This design was run with a modified .lib file in place of the original IHP SG13G2 PDK's. Gate delays, capacitances and power were changed (see the excerpt below), so these are not the results of the original IHP SG13G2. The PDK's .lef, .gds and wire RC files are unchanged.

**src/rtl/rank_pifo_if.sv**
```systemverilog
// Handshake bundle between the rank pipe / egress scheduler and the sorted PIFO array.
// The slave modport is the PIFO side; the master modport is the producer/consumer side.
interface rank_pifo_if #(
    parameter int RANK_WIDTH = 16,
    parameter int META_WIDTH = 16,
    parameter int L2_DEPTH   = 4
);
    logic                  up_valid;
    logic [RANK_WIDTH-1:0] up_rank;
    logic [META_WIDTH-1:0] up_meta;
    logic                  up_remove;
    logic                  flush;
    logic                  deq_req;
    logic                  deq_valid;
    logic [RANK_WIDTH-1:0] deq_rank;
    logic [META_WIDTH-1:0] deq_meta;
    logic [L2_DEPTH:0]     count;
    logic                  full;

    modport master (
        output up_valid, up_rank, up_meta, flush, deq_req,
        input  up_remove, deq_valid, deq_rank, deq_meta, count, full
    );

    modport slave (
        input  up_valid, up_rank, up_meta, flush, deq_req,
        output up_remove, deq_valid, deq_rank, deq_meta, count, full
    );
endinterface

```
**src/rtl/rank_pifo.sv**
```systemverilog
// Register-based push-in/first-out queue sorted by ascending rank, ties kept in arrival order.
// Slot 0 is the head; one insert and one dequeue can happen in the same cycle.
module rank_pifo #(
    parameter int RANK_WIDTH = 16,
    parameter int META_WIDTH = 16,
    parameter int L2_DEPTH   = 4
) (
    input  logic        clk,
    input  logic        rst,
    rank_pifo_if.slave  pif
);
    localparam int DEPTH = 2 ** L2_DEPTH;
    localparam int CW    = L2_DEPTH + 1;

    logic [DEPTH-1:0]      vld, vld_nxt, vld_dn, vld_up;
    logic [RANK_WIDTH-1:0] rank_q   [DEPTH];
    logic [RANK_WIDTH-1:0] rank_nxt [DEPTH];
    logic [RANK_WIDTH-1:0] rank_dn  [DEPTH];
    logic [RANK_WIDTH-1:0] rank_up  [DEPTH];
    logic [META_WIDTH-1:0] meta_q   [DEPTH];
    logic [META_WIDTH-1:0] meta_nxt [DEPTH];
    logic [META_WIDTH-1:0] meta_dn  [DEPTH];
    logic [META_WIDTH-1:0] meta_up  [DEPTH];
    logic [CW-1:0]         cnt, p, pos;
    logic                  full_w, pop, ins;

    assign full_w = (cnt == CW'(DEPTH));
    assign pop    = pif.deq_req & (cnt != '0) & ~pif.flush;
    // rst gate keeps the accept low while the array is held in reset
    assign ins    = pif.up_valid & ~pif.flush & rst & (~full_w | pop);

    // Counting every slot with rank <= new rank puts ties behind existing equals.
    always_comb begin
        p = '0;
        for (int i = 0; i < DEPTH; i++) begin
            if (vld[i] && (rank_q[i] <= pif.up_rank)) p = p + 1'b1;
        end
    end

    // With a concurrent pop the head leaves, so the landing slot moves down by one.
    assign pos = (pop && (p != '0)) ? p - 1'b1 : p;

    assign vld_dn = {1'b0, vld[DEPTH-1:1]};
    assign vld_up = {vld[DEPTH-2:0], 1'b0};

    always_comb begin
        for (int i = 0; i < DEPTH - 1; i++) begin
            rank_dn[i] = rank_q[i+1];
            meta_dn[i] = meta_q[i+1];
        end
        rank_dn[DEPTH-1] = '0;
        meta_dn[DEPTH-1] = '0;
        rank_up[0] = '0;
        meta_up[0] = '0;
        for (int i = 1; i < DEPTH; i++) begin
            rank_up[i] = rank_q[i-1];
            meta_up[i] = meta_q[i-1];
        end
    end

    always_comb begin
        vld_nxt  = vld;
        rank_nxt = rank_q;
        meta_nxt = meta_q;
        for (int i = 0; i < DEPTH; i++) begin
            if (ins && pop) begin
                if (CW'(i) < pos) begin
                    vld_nxt[i]  = vld_dn[i];
                    rank_nxt[i] = rank_dn[i];
                    meta_nxt[i] = meta_dn[i];
                end else if (CW'(i) == pos) begin
                    vld_nxt[i]  = 1'b1;
                    rank_nxt[i] = pif.up_rank;
                    meta_nxt[i] = pif.up_meta;
                end
            end else if (ins) begin
                if (CW'(i) == pos) begin
                    vld_nxt[i]  = 1'b1;
                    rank_nxt[i] = pif.up_rank;
                    meta_nxt[i] = pif.up_meta;
                end else if (CW'(i) > pos) begin
                    vld_nxt[i]  = vld_up[i];
                    rank_nxt[i] = rank_up[i];
                    meta_nxt[i] = meta_up[i];
                end
            end else if (pop) begin
                vld_nxt[i]  = vld_dn[i];
                rank_nxt[i] = rank_dn[i];
                meta_nxt[i] = meta_dn[i];
            end
        end
    end

    always_ff @(posedge clk or negedge rst) begin
        if (!rst) begin
            vld <= '0;
            cnt <= '0;
            for (int i = 0; i < DEPTH; i++) begin
                rank_q[i] <= '0;
                meta_q[i] <= '0;
            end
        end else if (pif.flush) begin
            vld <= '0;
            cnt <= '0;
            for (int i = 0; i < DEPTH; i++) begin
                rank_q[i] <= '0;
                meta_q[i] <= '0;
            end
        end else begin
            vld    <= vld_nxt;
            rank_q <= rank_nxt;
            meta_q <= meta_nxt;
            if (ins && !pop) begin
                cnt <= cnt + 1'b1;
            end else if (pop && !ins) begin
                cnt <= cnt - 1'b1;
            end
        end
    end

    assign pif.up_remove = ins;
    assign pif.deq_valid = (cnt != '0);
    assign pif.deq_rank  = rank_q[0];
    assign pif.deq_meta  = meta_q[0];
    assign pif.count     = cnt;
    assign pif.full      = full_w;
endmodule

```
**src/flat_wrapper.sv**
```systemverilog
// flat-port wrapper written by rule: the top's interface ports become plain ports
module rank_pifo_flat 
#(
    parameter int RANK_WIDTH = 16,
    parameter int META_WIDTH = 16,
    parameter int L2_DEPTH   = 4
)
  (clk, rst, pif_up_valid, pif_up_rank, pif_up_meta, pif_flush, pif_deq_req, pif_up_remove, pif_deq_valid, pif_deq_rank, pif_deq_meta, pif_count, pif_full);
  rank_pifo_if #(.RANK_WIDTH(RANK_WIDTH), .META_WIDTH(META_WIDTH), .L2_DEPTH(L2_DEPTH)) pif_i ();
  input  logic clk;
  input  logic rst;
  input wire logic [$bits(pif_i.up_valid)-1:0] pif_up_valid;
  input wire logic [$bits(pif_i.up_rank)-1:0] pif_up_rank;
  input wire logic [$bits(pif_i.up_meta)-1:0] pif_up_meta;
  input wire logic [$bits(pif_i.flush)-1:0] pif_flush;
  input wire logic [$bits(pif_i.deq_req)-1:0] pif_deq_req;
  output wire logic [$bits(pif_i.up_remove)-1:0] pif_up_remove;
  output wire logic [$bits(pif_i.deq_valid)-1:0] pif_deq_valid;
  output wire logic [$bits(pif_i.deq_rank)-1:0] pif_deq_rank;
  output wire logic [$bits(pif_i.deq_meta)-1:0] pif_deq_meta;
  output wire logic [$bits(pif_i.count)-1:0] pif_count;
  output wire logic [$bits(pif_i.full)-1:0] pif_full;
  assign pif_i.up_valid = pif_up_valid;
  assign pif_i.up_rank = pif_up_rank;
  assign pif_i.up_meta = pif_up_meta;
  assign pif_i.flush = pif_flush;
  assign pif_i.deq_req = pif_deq_req;
  assign pif_up_remove = pif_i.up_remove;
  assign pif_deq_valid = pif_i.deq_valid;
  assign pif_deq_rank = pif_i.deq_rank;
  assign pif_deq_meta = pif_i.deq_meta;
  assign pif_count = pif_i.count;
  assign pif_full = pif_i.full;
  rank_pifo #(.RANK_WIDTH(RANK_WIDTH), .META_WIDTH(META_WIDTH), .L2_DEPTH(L2_DEPTH)) u_core (.clk(clk), .rst(rst), .pif(pif_i));
endmodule
```
**config.mk**
```make
export PLATFORM = ihp-sg13g2
export DESIGN_NAME = rank_pifo_flat
export DESIGN_NICKNAME = d
export VERILOG_FILES = /design/src/rtl/rank_pifo_if.sv /design/src/rtl/rank_pifo.sv /design/src/flat_wrapper.sv
export SDC_FILE = /design/constraint.sdc
export NUM_CORES = 2
export LEC_CHECK = 0
export BUFFER_PORTS_ARGS = -buffer_cell sg13g2_buf_4
export CAP_MARGIN = 20
export CORE_MARGIN = 20
export CORE_UTILIZATION = 55
export CTS_CLUSTER_SIZE = 4
export DETAILED_ROUTE_END_ITERATION = 8
export HOLD_SLACK_MARGIN = 0.08
export LIB_FILES = /design/modified/sg13g2_stdcell_typ_1p20V_25C.lib
export PLACE_DENSITY = 0.77
export SLEW_MARGIN = 20
export SYNTH_ARGS = -nofsm -noshare
export SYNTH_HDL_FRONTEND = slang
export SYNTH_SLANG_ARGS = --single-unit
```
**constraint.sdc**
```tcl
create_clock -name clk -period 6.9 [get_ports clk]
set_clock_uncertainty 0.2 [all_clocks]
set_input_delay 0.69 -clock clk [delete_from_list [all_inputs] [get_ports clk]]
set_output_delay 0.69 -clock clk [all_outputs]
set_load 0.01 [all_outputs]
```
**ihp-sg13g2_excerpts/config.mk**
```make
# Some lines of ihp-sg13g2/config.mk
# The design's config.mk overrides what is set with ?=.
export DONT_USE_CELLS += \
sg13g2_lgcp_1 \
sg13g2_sighold \
sg13g2_slgcp_1 \
sg13g2_dfrbp_2
export IO_PLACER_V ?= Metal2
export IO_PLACER_H ?= Metal3
export MIN_ROUTING_LAYER    ?= Metal2
export MAX_ROUTING_LAYER    ?= Metal5
```
**ihp-sg13g2_excerpts/tech.lef**
```lef
# Some lines of ihp-sg13g2/lef/sg13g2_tech.lef
LAYER Metal1
  TYPE ROUTING ;
  DIRECTION HORIZONTAL ;
  PITCH 0.42 ;
  WIDTH 0.16 ;
END Metal1
LAYER Metal2
  TYPE ROUTING ;
  DIRECTION VERTICAL ;
  PITCH 0.48 ;
  WIDTH 0.20 ;
END Metal2
LAYER Metal3
  TYPE ROUTING ;
  DIRECTION HORIZONTAL ;
  PITCH 0.42 ;
  WIDTH 0.20 ;
END Metal3
LAYER Metal4
  TYPE ROUTING ;
  DIRECTION VERTICAL ;
  PITCH 0.48 ;
  WIDTH 0.20 ;
END Metal4
LAYER Metal5
  TYPE ROUTING ;
  DIRECTION HORIZONTAL ;
  PITCH 0.42 ;
  WIDTH 0.20 ;
END Metal5
# Some lines of ihp-sg13g2/lef/sg13g2_stdcell.lef
SITE CoreSite
  CLASS CORE ;
  SIZE 0.48 BY 3.78 ;
END CoreSite
```
**ihp-sg13g2_excerpts/setRC.tcl**
```tcl
# Some lines of ihp-sg13g2/setRC.tcl
# kohm/um and pF/um, for estimates until the routed wires are extracted.
set_layer_rc -layer Metal2 -resistance 2.53519E-03 -capacitance 1.69121E-04
set_layer_rc -layer Metal3 -resistance 1.54329E-03 -capacitance 1.82832E-04
set_layer_rc -layer Metal4 -resistance 6.31424E-04 -capacitance 1.66454E-04
set_layer_rc -layer Metal5 -resistance 6.84051E-04 -capacitance 8.57431E-05
set_wire_rc -signal -resistance 2.07259E-03 -capacitance 1.73072E-04
set_wire_rc -clock -resistance 2.48603E-03 -capacitance 1.44812E-04
```
**ihp-sg13g2_excerpts/modified/cells.lib**
```liberty
/* modified .lib: these are not the original PDK's values */
/* Excerpt of the modified library that the flow read. Cells: for some kinds of gate, the type with
   the most total area after synthesis. It also covers part of the worst setup path after synthesis.
   Some of that path's arcs have their delay table, with only the index points near the path's slews
   and loads. Of an arc's conditions, only those that set its delay on the path are kept. The other
   tables are samples, cut to their first index points. Other cells, attributes and tables are
   omitted. */
/* /design/modified/sg13g2_stdcell_typ_1p20V_25C.lib (modified) */
library (sg13g2_stdcell_typ_1p20V_25C) {
  delay_model : table_lookup;
  capacitive_load_unit (1,pf);
  leakage_power_unit : "1pW";
  time_unit : "1ns";
  voltage_unit : "1V";
  nom_voltage : 1.2;
  power_lut_template (POWER_7x7ds1) {
    variable_1 : input_transition_time;
    variable_2 : total_output_net_capacitance;
  }
  lu_table_template (TIMING_DELAY_7x7ds1) {
    variable_1 : input_net_transition;
    variable_2 : total_output_net_capacitance;
  }
  power_lut_template (passive_POWER_7x1ds1) {
    variable_1 : input_transition_time;
  }
  cell (sg13g2_a21o_1) {
    area : 12.7008;
    pin (X) {
      direction : "output";
      function : "((A1*A2)+B1)";
      max_capacitance : 0.3;
      timing () {
        related_pin : "B1";
        timing_sense : positive_unate;
        timing_type : combinational;
        when : "(A1 * !A2)";
        cell_rise (TIMING_DELAY_7x7ds1) {
          index_1 ("0.0966, 0.174");
          index_2 ("0.001, 0.0234, 0.039");
          values ( \
            "0.0739063, 0.131577, 0.168473", \
            "0.09197, 0.151625, 0.188536" \
          );
        }
      }
    }
    pin (A1) {
      direction : "input";
      capacitance : 0.00328827;
    }
    pin (A2) {
      direction : "input";
      capacitance : 0.00339688;
    }
    pin (B1) {
      direction : "input";
      capacitance : 0.00318427;
    }
  }
  cell (sg13g2_a221oi_1) {
    area : 14.5152;
    cell_leakage_power : 64.721;
    pin (Y) {
      direction : "output";
      function : "!((A1*A2)+(B1*B2)+C1)";
      max_capacitance : 0.3;
    }
    pin (A1) {
      direction : "input";
      capacitance : 0.00358953;
    }
    pin (A2) {
      direction : "input";
      capacitance : 0.00363299;
    }
    pin (B1) {
      direction : "input";
      capacitance : 0.00353868;
    }
    pin (B2) {
      direction : "input";
      capacitance : 0.00365491;
    }
    pin (C1) {
      direction : "input";
      capacitance : 0.00345564;
    }
  }
  cell (sg13g2_and2_1) {
    area : 9.072;
    cell_leakage_power : 53.6679;
    pin (X) {
      direction : "output";
      function : "(A*B)";
      max_capacitance : 0.3;
    }
    pin (A) {
      direction : "input";
      capacitance : 0.00300022;
    }
    pin (B) {
      direction : "input";
      capacitance : 0.00299262;
    }
  }
  cell (sg13g2_and3_1) {
    area : 12.7008;
    pin (X) {
      direction : "output";
      function : "(A*B*C)";
      max_capacitance : 0.3;
      timing () {
        related_pin : "C";
        timing_sense : positive_unate;
        timing_type : combinational;
        cell_fall (TIMING_DELAY_7x7ds1) {
          index_1 ("0.0186, 0.0966");
          index_2 ("0.001, 0.0234");
          values ( \
            "0.0877885, 0.162316", \
            "0.136649, 0.21209" \
          );
        }
      }
    }
    pin (A) {
      direction : "input";
      capacitance : 0.00299215;
    }
    pin (B) {
      direction : "input";
      capacitance : 0.002967;
    }
    pin (C) {
      direction : "input";
      capacitance : 0.00297653;
    }
  }
  cell (sg13g2_buf_1) {
    area : 7.2576;
    cell_leakage_power : 68.3965;
    pin (X) {
      direction : "output";
      function : "A";
      max_capacitance : 0.3;
      internal_power () {
        related_pin : "A";
        rise_power (POWER_7x7ds1) {
          index_1 ("0.0186, 0.0966");
          index_2 ("0.001, 0.0234");
          values ( \
            "0.00731446, 0.00783926", \
            "0.0069671, 0.00739726" \
          );
        }
      }
    }
    pin (A) {
      direction : "input";
      capacitance : 0.00210495;
    }
  }
  cell (sg13g2_buf_8) {
    area : 23.5872;
    pin (X) {
      direction : "output";
      function : "A";
      max_capacitance : 2.4;
      timing () {
        related_pin : "A";
        timing_sense : positive_unate;
        timing_type : combinational;
        cell_fall (TIMING_DELAY_7x7ds1) {
          index_1 ("0.0186, 0.0966");
          index_2 ("0.001, 0.1872");
          values ( \
            "0.0523239, 0.106725", \
            "0.0831643, 0.138569" \
          );
        }
      }
    }
    pin (A) {
      direction : "input";
      capacitance : 0.00796618;
    }
  }
  cell (sg13g2_dfrbpq_1) {
    area : 48.9888;
    cell_leakage_power : 204.206;
    pin (Q) {
      direction : "output";
      function : "IQ";
      max_capacitance : 0.3;
      timing () {
        related_pin : "CLK";
        timing_sense : non_unate;
        timing_type : rising_edge;
        cell_rise (TIMING_DELAY_7x7ds1) {
          index_1 ("0.0186, 0.0966");
          index_2 ("0.001, 0.0234");
          values ( \
            "0.171943, 0.243712", \
            "0.213271, 0.285672" \
          );
        }
      }
    }
    pin (CLK) {
      direction : "input";
      capacitance : 0.00288047;
      internal_power () {
        rise_power (passive_POWER_7x1ds1) {
          index_1 ("0.0186, 0.0966, 0.174");
          values ( \
            "0.00983165, 0.00948784, 0.00951134" \
          );
        }
      }
    }
    pin (D) {
      direction : "input";
      capacitance : 0.0014764;
    }
    pin (RESET_B) {
      direction : "input";
      capacitance : 0.00529013;
    }
    ff (IQ,IQN) {
      clear : "RESET_B'";
      clocked_on : "CLK";
      next_state : "D";
    }
  }
  cell (sg13g2_inv_1) {
    area : 5.4432;
    cell_leakage_power : 22.0511;
    pin (Y) {
      direction : "output";
      function : "!(A)";
      max_capacitance : 0.3;
      timing () {
        related_pin : "A";
        timing_sense : negative_unate;
        timing_type : combinational;
        cell_rise (TIMING_DELAY_7x7ds1) {
          index_1 ("0.0186, 0.0966");
          index_2 ("0.001, 0.0234, 0.039");
          values ( \
            "0.013984, 0.0577299, 0.0871332", \
            "0.0270867, 0.0866177, 0.117193" \
          );
        }
      }
    }
    pin (A) {
      direction : "input";
      capacitance : 0.00266673;
    }
  }
  cell (sg13g2_mux2_1) {
    area : 18.144;
    cell_leakage_power : 86.2186;
    pin (X) {
      direction : "output";
      function : "(!S*A0)+(S*A1)";
      max_capacitance : 0.3;
      timing () {
        related_pin : "S";
        timing_sense : negative_unate;
        timing_type : combinational;
        when : "(A0 * !A1)";
        cell_fall (TIMING_DELAY_7x7ds1) {
          index_1 ("0.174, 0.3294");
          index_2 ("0.001, 0.0234");
          values ( \
            "0.237717, 0.318758", \
            "0.275252, 0.356408" \
          );
        }
      }
    }
    pin (A0) {
      direction : "input";
      capacitance : 0.00230786;
    }
    pin (A1) {
      direction : "input";
      capacitance : 0.00239423;
    }
    pin (S) {
      direction : "input";
      capacitance : 0.00419176;
    }
  }
  cell (sg13g2_nand2_1) {
    area : 7.2576;
    cell_leakage_power : 35.7481;
    pin (Y) {
      direction : "output";
      function : "!(A*B)";
      max_capacitance : 0.3;
    }
    pin (A) {
      direction : "input";
      capacitance : 0.00245304;
    }
    pin (B) {
      direction : "input";
      capacitance : 0.0025314;
    }
  }
  cell (sg13g2_nand4_1) {
    area : 10.8864;
    pin (Y) {
      direction : "output";
      function : "!(A*B*C*D)";
      max_capacitance : 0.3;
      timing () {
        related_pin : "B";
        timing_sense : negative_unate;
        timing_type : combinational;
        cell_fall (TIMING_DELAY_7x7ds1) {
          index_1 ("0.0186, 0.0966");
          index_2 ("0.001, 0.0234");
          values ( \
            "0.0591153, 0.206834", \
            "0.0805967, 0.233417" \
          );
        }
      }
    }
    pin (A) {
      direction : "input";
      capacitance : 0.00244038;
    }
    pin (B) {
      direction : "input";
      capacitance : 0.00255879;
    }
    pin (C) {
      direction : "input";
      capacitance : 0.00257471;
    }
    pin (D) {
      direction : "input";
      capacitance : 0.00254944;
    }
  }
  cell (sg13g2_nor2_1) {
    area : 7.2576;
    cell_leakage_power : 53.9003;
    pin (Y) {
      direction : "output";
      function : "!(A+B)";
      max_capacitance : 0.3;
    }
    pin (A) {
      direction : "input";
      capacitance : 0.00316231;
    }
    pin (B) {
      direction : "input";
      capacitance : 0.00303582;
    }
  }
  cell (sg13g2_nor4_2) {
    area : 21.7728;
    pin (Y) {
      direction : "output";
      function : "!(A+B+C+D)";
      max_capacitance : 0.6;
      timing () {
        related_pin : "A";
        timing_sense : negative_unate;
        timing_type : combinational;
        cell_rise (TIMING_DELAY_7x7ds1) {
          index_1 ("0.0186, 0.0966");
          index_2 ("0.001, 0.0468, 0.078");
          values ( \
            "0.145677, 0.505809, 0.747347", \
            "0.179025, 0.539877, 0.782282" \
          );
        }
      }
    }
    pin (A) {
      direction : "input";
      capacitance : 0.00598924;
    }
    pin (B) {
      direction : "input";
      capacitance : 0.00594585;
    }
    pin (C) {
      direction : "input";
      capacitance : 0.00589894;
    }
    pin (D) {
      direction : "input";
      capacitance : 0.00575533;
    }
  }
  cell (sg13g2_o21ai_1) {
    area : 9.072;
    cell_leakage_power : 79.7832;
    pin (Y) {
      direction : "output";
      function : "!((A1+A2)*B1)";
      max_capacitance : 0.3;
      timing () {
        related_pin : "A1";
        timing_sense : negative_unate;
        timing_type : combinational;
        cell_rise (TIMING_DELAY_7x7ds1) {
          index_1 ("0.0186, 0.0966");
          index_2 ("0.001, 0.0234, 0.039");
          values ( \
            "0.0715204, 0.239281, 0.354153", \
            "0.102023, 0.273954, 0.389129" \
          );
        }
      }
      internal_power () {
        related_pin : "B1";
        rise_power (POWER_7x7ds1) {
          index_1 ("0.0186, 0.0966");
          index_2 ("0.001, 0.0234");
          values ( \
            "0.00162257, 0.00211461", \
            "0.00147563, 0.00188848" \
          );
        }
      }
    }
    pin (A1) {
      direction : "input";
      capacitance : 0.00323669;
    }
    pin (A2) {
      direction : "input";
      capacitance : 0.00320698;
    }
    pin (B1) {
      direction : "input";
      capacitance : 0.00308124;
    }
  }
  cell (sg13g2_or2_1) {
    area : 9.072;
    cell_leakage_power : 51.7028;
    pin (X) {
      direction : "output";
      function : "(A+B)";
      max_capacitance : 0.3;
      timing () {
        related_pin : "A";
        timing_sense : positive_unate;
        timing_type : combinational;
        cell_fall (TIMING_DELAY_7x7ds1) {
          index_1 ("0.0186, 0.0966");
          index_2 ("0.001, 0.0234, 0.039");
          values ( \
            "0.0714008, 0.12118, 0.148921", \
            "0.0940078, 0.14442, 0.172186" \
          );
        }
      }
    }
    pin (A) {
      direction : "input";
      capacitance : 0.00204906;
    }
    pin (B) {
      direction : "input";
      capacitance : 0.00190661;
    }
  }
  cell (sg13g2_xnor2_1) {
    area : 14.5152;
    cell_leakage_power : 66.2208;
    pin (Y) {
      direction : "output";
      function : "!(A^B)";
      max_capacitance : 0.3;
      timing () {
        related_pin : "A";
        timing_sense : non_unate;
        timing_type : combinational;
        cell_rise (TIMING_DELAY_7x7ds1) {
          index_1 ("0.0186, 0.0966, 0.174");
          index_2 ("0.001, 0.0234, 0.039");
          values ( \
            "0.0369893, 0.126762, 0.187916", \
            "0.0557177, 0.148636, 0.210038", \
            "0.0673521, 0.16753, 0.229461" \
          );
        }
      }
    }
    pin (A) {
      direction : "input";
      capacitance : 0.00668993;
    }
    pin (B) {
      direction : "input";
      capacitance : 0.00605509;
    }
  }
}
```
Results with the modified .lib:
# Word-level counts from Yosys, hierarchy flattened
# Index checks and enable logic that the tools add are counted.
# Widths: inputs -> output; s select.
dict set report word_totals {
  word_cells 562
  output_inout_bits 40
  register_bits 533
  inputBits 37
}
dict set report op_classes {
  eq_ne 46
  reduce_logical 42
  bitwise 8
  muxes 352
  magnitude_cmp 47
  n_addsub 18
}
# operator n
set op_table {}
lappend op_table {{$mux 16} 220}
lappend op_table {{$mux 256} 2}
lappend op_table {{$le 16x16->1} 16}
lappend op_table {{$mux 1} 111}
lappend op_table {{$mux 5} 19}
lappend op_table {{$add 5x1->5 const B} 15}
lappend op_table {{$ne 5x5->1 const B} 15}
lappend op_table {{$ne 4x4->1 const B} 15}
lappend op_table {{$reduce_and 3->1} 15}
lappend op_table {{$eq 4x5->1 const A} 8}
lappend op_table {{$gt 4x5->1 const A} 8}
lappend op_table {{$lt 4x5->1 const A} 8}
lappend op_table {{$eq 3x5->1 const A} 4}
lappend op_table {{$gt 3x5->1 const A} 4}
lappend op_table {{$logic_and 1x1->1} 20}
lappend op_table {{$lt 3x5->1 const A} 4}
lappend op_table {{$eq 2x5->1 const A} 2}
lappend op_table {{$gt 2x5->1 const A} 2}
lappend op_table {{$lt 1x5->1 const A} 2}
lappend op_table {{$lt 2x5->1 const A} 2}
lappend op_table {{$reduce_bool 5->1} 2}
lappend op_table {{$sub 5x1->5 const B} 2}
lappend op_table {{$and 1x1->1} 5}
lappend op_table {{$eq 1x5->1 const A} 1}
lappend op_table {{other kinds (9)} 11}

# Depth between registers and ports, before layout
dict set report logic_depth {
  word_depth 42
  mapped_depth 38
  depth_no_buf 21
}

# Worst setup path before layout
# No wires, ideal clock.
dict set report synth_timing {
  path_type {input to register}
  from {input pif_up_rank[11]}
  to {register u_core.rank_q (netlist bit u_core.rank_dn[208])}
  required_time_ns 6.573
  slack_ns 2.262
  arrival_ns 4.311
  cell_stages 30
  setup_time_ns 0.127
  path_buffers 9
  cell_sequence {buf_8 -> or2_1 -> a221oi_1 -> and3_1 -> nand4_1 -> and3_1 -> buf_4 -> a221oi_1 -> or3_1 -> buf_4 -> and3_2 -> buf_8 -> nor4_2 -> nor4_2 -> xnor2_1 -> a21oi_2 -> and4_1 -> buf_1 -> nor4_2 -> mux2_1 -> a22oi_1 -> a221oi_1 -> buf_4 -> o21ai_1 -> buf_8 -> nand3_1 -> buf_8 -> buf_16 -> nor4_2 -> a21o_1}
}
dict set report synth_between {
  elab_chain_cells 41
  word_cells_on_any_way 78
  classes_between {add/sub (16); order compare (18); eq/ne (3); mux (22); reduce/logical (19)}
}
# element line
set synth_rtl {}
lappend synth_rtl {{start: declaration} flat_wrapper.sv:13} ;# input wire logic [$bits(pif_i.up_rank)-1:0] pif_up_rank;
lappend synth_rtl {{$le 16x16->1} rank_pifo.sv:36} ;# if (vld[i] && (rank_q[i] <= pif.up_rank)) p = p + 1'b1;
lappend synth_rtl {{$logic_and 1x1->1} rank_pifo.sv:36}
lappend synth_rtl {{$mux 1} rank_pifo.sv:36}
lappend synth_rtl {{$add 1x1->2} rank_pifo.sv:36}
lappend synth_rtl {{$mux 5} rank_pifo.sv:36}
lappend synth_rtl {{$add 5x1->5} rank_pifo.sv:36}
lappend synth_rtl {{$mux 5} rank_pifo.sv:36}
lappend synth_rtl {{$add 5x1->5} rank_pifo.sv:36}
lappend synth_rtl {{[... 20 more ...]} n/a}
lappend synth_rtl {{$mux 5} rank_pifo.sv:36}
lappend synth_rtl {{$add 5x1->5} rank_pifo.sv:36}
lappend synth_rtl {{$mux 5} rank_pifo.sv:36}
lappend synth_rtl {{$add 5x1->5} rank_pifo.sv:36}
lappend synth_rtl {{$mux 5 (*)} rank_pifo.sv:36}
lappend synth_rtl {{branches (longest 2 deep; another with $sub 5x1->5)} n/a}
lappend synth_rtl {{$mux 5 (*)} rank_pifo.sv:41} ;# assign pos = (pop && (p != '0)) ? p - 1'b1 : p;
lappend synth_rtl {{branches (longest 5 deep; another with $gt 2x5->1)} n/a}
lappend synth_rtl {{end signal: assignment} rank_pifo.sv:111} ;# rank_q <= rank_nxt;
lappend synth_rtl {{end: declaration} rank_pifo.sv:16} ;# logic [RANK_WIDTH-1:0] rank_q [DEPTH];
# Every way passes the cells marked *.
# A chain may end at the register's enable or synchronous reset.

# Worst setup path in the final report
dict set report layout_timing {
  from {input pif_up_rank[10]}
  to {register u_core.meta_q (netlist bit u_core.meta_dn[231])}
}
dict set report layout_between {
  elab_chain_cells 41
  word_cells_on_any_way 78
  classes_between {add/sub (16); order compare (18); eq/ne (3); mux (22); reduce/logical (19)}
}
# element line
set layout_rtl {}
lappend layout_rtl {{$le 16x16->1} rank_pifo.sv:36}
lappend layout_rtl {{$logic_and 1x1->1} rank_pifo.sv:36}
lappend layout_rtl {{$mux 1} rank_pifo.sv:36}
lappend layout_rtl {{$add 1x1->2} rank_pifo.sv:36}
lappend layout_rtl {{$mux 5} rank_pifo.sv:36}
lappend layout_rtl {{$add 5x1->5} rank_pifo.sv:36}
lappend layout_rtl {{$mux 5} rank_pifo.sv:36}
lappend layout_rtl {{$add 5x1->5} rank_pifo.sv:36}
lappend layout_rtl {{[... 20 more ...]} n/a}
lappend layout_rtl {{$mux 5} rank_pifo.sv:36}
lappend layout_rtl {{$add 5x1->5} rank_pifo.sv:36}
lappend layout_rtl {{$mux 5} rank_pifo.sv:36}
lappend layout_rtl {{$add 5x1->5} rank_pifo.sv:36}
lappend layout_rtl {{$mux 5 (*)} rank_pifo.sv:36}
lappend layout_rtl {{branches (longest 2 deep; another with $sub 5x1->5)} n/a}
lappend layout_rtl {{$mux 5 (*)} rank_pifo.sv:41}
lappend layout_rtl {{branches (longest 5 deep; another with $gt 2x5->1)} n/a}
lappend layout_rtl {{end signal: assignment} rank_pifo.sv:112} ;# meta_q <= meta_nxt;
lappend layout_rtl {{end: declaration} rank_pifo.sv:20} ;# logic [META_WIDTH-1:0] meta_q [DEPTH];
# Marks and branches as above.

# Cells and area after synthesis, for the excerpt's cell types
# lib_cell n area_um2
set synth_cell_usage {}
lappend synth_cell_usage {dfrbpq_1 533 26111.0}
lappend synth_cell_usage {o21ai_1 682 6187.1}
lappend synth_cell_usage {buf_1 555 4028.0}
lappend synth_cell_usage {mux2_1 212 3846.5}
lappend synth_cell_usage {nor2_1 523 3795.7}
lappend synth_cell_usage {a221oi_1 253 3672.3}
lappend synth_cell_usage {nand2_1 466 3382.0}
lappend synth_cell_usage {a21o_1 168 2133.7}
lappend synth_cell_usage {inv_1 326 1774.5}
lappend synth_cell_usage {xnor2_1 82 1190.2}
lappend synth_cell_usage {buf_8 39 919.9}
lappend synth_cell_usage {nor4_2 41 892.7}
lappend synth_cell_usage {and2_1 67 607.8}
lappend synth_cell_usage {nand4_1 41 446.3}
lappend synth_cell_usage {and3_1 18 228.6}
lappend synth_cell_usage {or2_1 25 226.8}
lappend synth_cell_usage {{types not in the excerpt (22)} 1616 16635.6}
lappend synth_cell_usage {{all cells} 5647 76079.0}

# Slew, load and delay along the worst setup path after synthesis
# No wires, ideal clock.
dict set report synth_launch {
  path_type {input to register}
  input_arrival_ns 0.6900
}
# lib_cell pins edge_in_out in_slew_ns load_cap_pF cell_delay_ns
set synth_arcs {}
lappend synth_arcs {buf_8 {A to X} {fall to fall} 0.0000 0.0190 0.0502}
lappend synth_arcs {or2_1 {A to X} {fall to fall} 0.0184 0.0036 0.0770}
lappend synth_arcs {a221oi_1 {B2 to Y} {fall to rise} 0.0228 0.0083 0.1480}
lappend synth_arcs {and3_1 {B to X} {rise to rise} 0.1463 0.0026 0.1906}
lappend synth_arcs {nand4_1 {B to Y} {rise to fall} 0.0421 0.0053 0.0945}
lappend synth_arcs {and3_1 {C to X} {fall to fall} 0.0955 0.0033 0.1437}
lappend synth_arcs {buf_4 {A to X} {fall to fall} 0.0316 0.0151 0.0651}
lappend synth_arcs {a221oi_1 {A2 to Y} {fall to rise} 0.0225 0.0086 0.1599}
lappend synth_arcs {or3_1 {A to X} {rise to rise} 0.1503 0.0036 0.1022}
lappend synth_arcs {buf_4 {A to X} {rise to rise} 0.0240 0.0160 0.0714}
lappend synth_arcs {and3_2 {C to X} {rise to rise} 0.0279 0.0081 0.1808}
lappend synth_arcs {buf_8 {A to X} {rise to rise} 0.0555 0.0337 0.0719}
lappend synth_arcs {{[... 6 more ...]} n/a n/a n/a n/a n/a}
lappend synth_arcs {nor4_2 {B to Y} {fall to rise} 0.0362 0.0187 0.2861}
lappend synth_arcs {mux2_1 {S to X} {rise to fall} 0.2877 0.0035 0.2743}
lappend synth_arcs {a22oi_1 {B1 to Y} {fall to rise} 0.0460 0.0064 0.0849}
lappend synth_arcs {a221oi_1 {B2 to Y} {rise to fall} 0.0817 0.0033 0.0719}
lappend synth_arcs {buf_4 {A to X} {fall to fall} 0.0932 0.0154 0.0899}
lappend synth_arcs {o21ai_1 {A1 to Y} {fall to rise} 0.0243 0.0081 0.1270}
lappend synth_arcs {buf_8 {A to X} {rise to rise} 0.1254 0.0292 0.0948}
lappend synth_arcs {nand3_1 {C to Y} {rise to fall} 0.0272 0.0078 0.0842}
lappend synth_arcs {buf_8 {A to X} {fall to fall} 0.0761 0.0641 0.0937}
lappend synth_arcs {buf_16 {A to X} {fall to fall} 0.0338 0.0606 0.0672}
lappend synth_arcs {nor4_2 {A to Y} {fall to rise} 0.0230 0.0033 0.1653}
lappend synth_arcs {a21o_1 {B1 to X} {rise to rise} 0.1235 0.0015 0.0814}
dict set report synth_path_end {
  arrival_ns 4.3108
  required_time_ns 6.5726
  slack_ns 2.2618
}

Results with the modified .lib:
==> qor.yml <==
timing:
  rsz0062_at_grt: "false"
  slew_violations: 0
  min_period_over_period_pct: 95.6
  timing.fmax_mhz: 152
  setup_tns_ps: 0
  drv_fanout: 1
  hold_viol_final: 0
  setup_ws_ps: 306
  finalSetupViolCount: 0
  hold_ws_ps: 104
  tightest_slew_ps: 787
  finalCriticalPeriod_ps: 6590
  slew_headroom_pct: 68.6
die:
  die_height_um: 412
  ios: 77
  start_util_pct: 55.9
  core_area_um2: 136000
  die_w_um: 412
  tap_cells: 0
  fp-row-count: 97
  die_area_um2: 170000
synth:
  synth_ff_type: "dfrbpq_1"
  ys_ff_latch: 533
  synth_top_area_share_pct: 34.3
  syn-num-nets: 5684
  syn_area_um2: 76100
  synth-warning-count: 1
  yosysTopAreaCell: "dfrbpq_1"
  postSynthCellCount: 5647
  postSynthAreaPerCell_um2: 13.5
  yosysSeqAreaShare_pct: 34.3
  netlist_top_cells_area: "dfrbpq_1 34%, o21ai_1 8.1%, buf_1 5.3%, mux2_1 5.1%, nor2_1 5.0%"
  yosysUniqueCellTypes: 38
grt:
  grt_antenna_before_repair: 0
  grt_usage_pct: 14.1
  first_global_vias: 41200
  grt_max_degree: 17
  overflow: 0
  grt_pass1_wl_um: 290000
finish:
  layout_commonest_cell: "buf_1"
  n_antenna_cell: 0
  num-fill-cells: 6990
  fin_util_pct: 61.1
  drive_above_1_share_pct: 6.50
  final_nets: 5828
  design_area_um2: 83200
  layout_common_cells: "720 x buf_1, 682 x o21ai_1, 533 x dfrbpq_1"
  syn_to_final_growth_pct: 9.37
critical_path:
  end_kind: "flip-flop"
  r2r_start: "u_core.rank_dn[250]"
  crit_required_ps: 6880
  critPathLaunchType: "primary input"
  worstPathArrival_ps: 6580
  r2r_end: "u_core.meta_dn[231]"
  startpoint: "pif_up_rank[10]"
  critPathKind: "in2reg"
  reg2reg_depth: 27
  crit_path_end: "u_core.meta_dn[231]"
  reg2reg_slack_ps: 620
  crit_fanout: 8
clocking:
  clk_latency_ps: 320
  cts_resized: 0
  cts_buffers: 183
  clk_pin_slew_ps: 20
  cts_tree: "built"
  clk_root_buffer_cell: "buf_16"
  hold_buffers: 0
  clock_path_buffers: 4
  cts.htree.levels: 5
  clock-sinks: 533
  cts_setup_buffers: 0
power:
  combPwrFrac_pct: 44.7
  clkPwrFrac_pct: 30.7
  p_switching_mw: 7.60
  seqPwrFrac_pct: 24.6
  peakVddDrop_v: 0.0132
  leakage_nw: 1540
  internal_power_mw: 13.5
  powerDensity_nw_per_um2: 254
  switching_share_pct: 36.0
place:
  dp_hpwl_um: 148000
  place_congestion: 0.580
  preCtsSetupSlack_ps: 372
  io_buffers: 76
  place_area_um2: 74600
drt:
  wirelength_um: 190000
  first_pass_iters: 6
  avgRoutedWirePerCell_um: 32.9
  vias: 42500
  ant_nets: 0
  drc_errors: 0
  first_iter_violations: 3436
  vias_per_cell: 7.33
status:
  status: "finished, violations left"
  violations: "max-fanout violations"
worst_hold_path:
  min_path_type: "reg2reg"
flow_run:
  cap_violations: 0
-- power groups by stage --
stage | clock, mW | sequential [mW] | combinational, mW
finish | 6.49 | 5.20 | 9.44
global route | 6.61 | 5.25 | 10.0
CTS | 6.46 | 5.17 | 9.18
detailed placement | 0 | 5.19 | 9.06
global placement | 0 | 5.18 | 8.86
floorplan | 0 | 4.80 | 8.05
-- cell type report --
| class | count | area, µm² | area share (%) |
|---|---|---|---|
| multi-input combinational | 3909 | 40000 | 48.0 |
| sequential | 533 | 26100 | 31.4 |
| clock buffer | 189 | 8570 | 10.3 |
| timing repair buffer | 837 | 6750 | 8.11 |
| inverter | 327 | 1780 | 2.14 |
| clock inverter | 2 | 12.7 | 0.0153 |
-- state kept, by name (all words and copies together) (netlist names) --
register             count
u_core.rank_dn         240
u_core.meta_dn         240
u_core.pif.deq_rank     16
u_core.pif.deq_meta     16
u_core.vld              16
u_core.pif.count         5
-- worst max-delay path, stage by stage --
cell	delay [ps]
buf_4	90
buf_1	190
inv_1	140
a221oi_1	180
a221oi_1	150
nor4_1	690
a221oi_1	190
o21ai_1	300
a21oi_1	300
o21ai_1	200
nand4_1	210
o21ai_1	250
a221oi_1	200
buf_1	140
buf_1	130
and4_1	160
nor4_2	360
a221oi_1	140
o21ai_1	160
a221oi_1	250
o21ai_1	410
buf_1	220
buf_1	130
buf_1	130
buf_1	170
o21ai_1	100
nor4_1	200
a21o_1	100
-- metal layers --
| layer | GRT usage [%] | wire length [µm] | up-vias |
|---|---|---|---|
| Metal1 | - | - | 20000 |
| Metal2 | 32.7 | 86600 | 19900 |
| Metal3 | 23.5 | 87500 | 2432 |
| Metal4 | 0.875 | 15300 | 92 |
| Metal5 | 0.171 | 1100 | - |
-- worst min-delay path by stage --
stage | startpoint | to | cells past startpoint
floorplan | u_core.meta_dn[16] | u_core.meta_dn[16] | 2
global placement | u_core.meta_dn[25] | u_core.meta_dn[25] | 2
detailed placement | u_core.meta_dn[18] | u_core.meta_dn[18] | 2
CTS | u_core.meta_dn[18] | u_core.meta_dn[18] | 2
global route | u_core.meta_dn[24] | u_core.meta_dn[24] | 2
finish | u_core.meta_dn[21] | u_core.meta_dn[21] | 2
-- cells in the mapped netlist (67+ instances only) --
cell type and instances:
a21o_1 168, nand2_1 466, and2_1 67, a22oi_1 160
a221oi_1 253, buf_1 555, xnor2_1 82, xor2_1 77
dfrbpq_1 533, nand2b_1 152, nand3_1 180, nor2_1 523
nor4_1 98, mux2_1 212, buf_2 181, nor3_1 144
buf_4 99, nor2b_1 112, o21ai_1 682, a21oi_1 325
inv_1 326
-- per-stage QoR --
| stage | std cells | power (mW) |
|---|---|---|
| finish | 5797 | 21.1 |
| global route | 5797 | 21.9 |
| CTS | 5797 | 20.8 |
| detailed placement | 5606 | 14.2 |
| global placement | 5606 | 14.0 |
| floorplan | 5647 | 12.8 |
-- kinds of logic after synthesis --
family                    count (synthesis)  share of synthesized area [%]
muxes                                   212                           5.06
buffers and inverters                  1205                           13.1
DFF                                     533                           34.3
AOI/OAI and AO/OA                      1593                           22.0
and+or+nand+nor                        1945                           22.4
xor gates and xnor gates                159                           3.03
(Power assumes the default switching activity.)
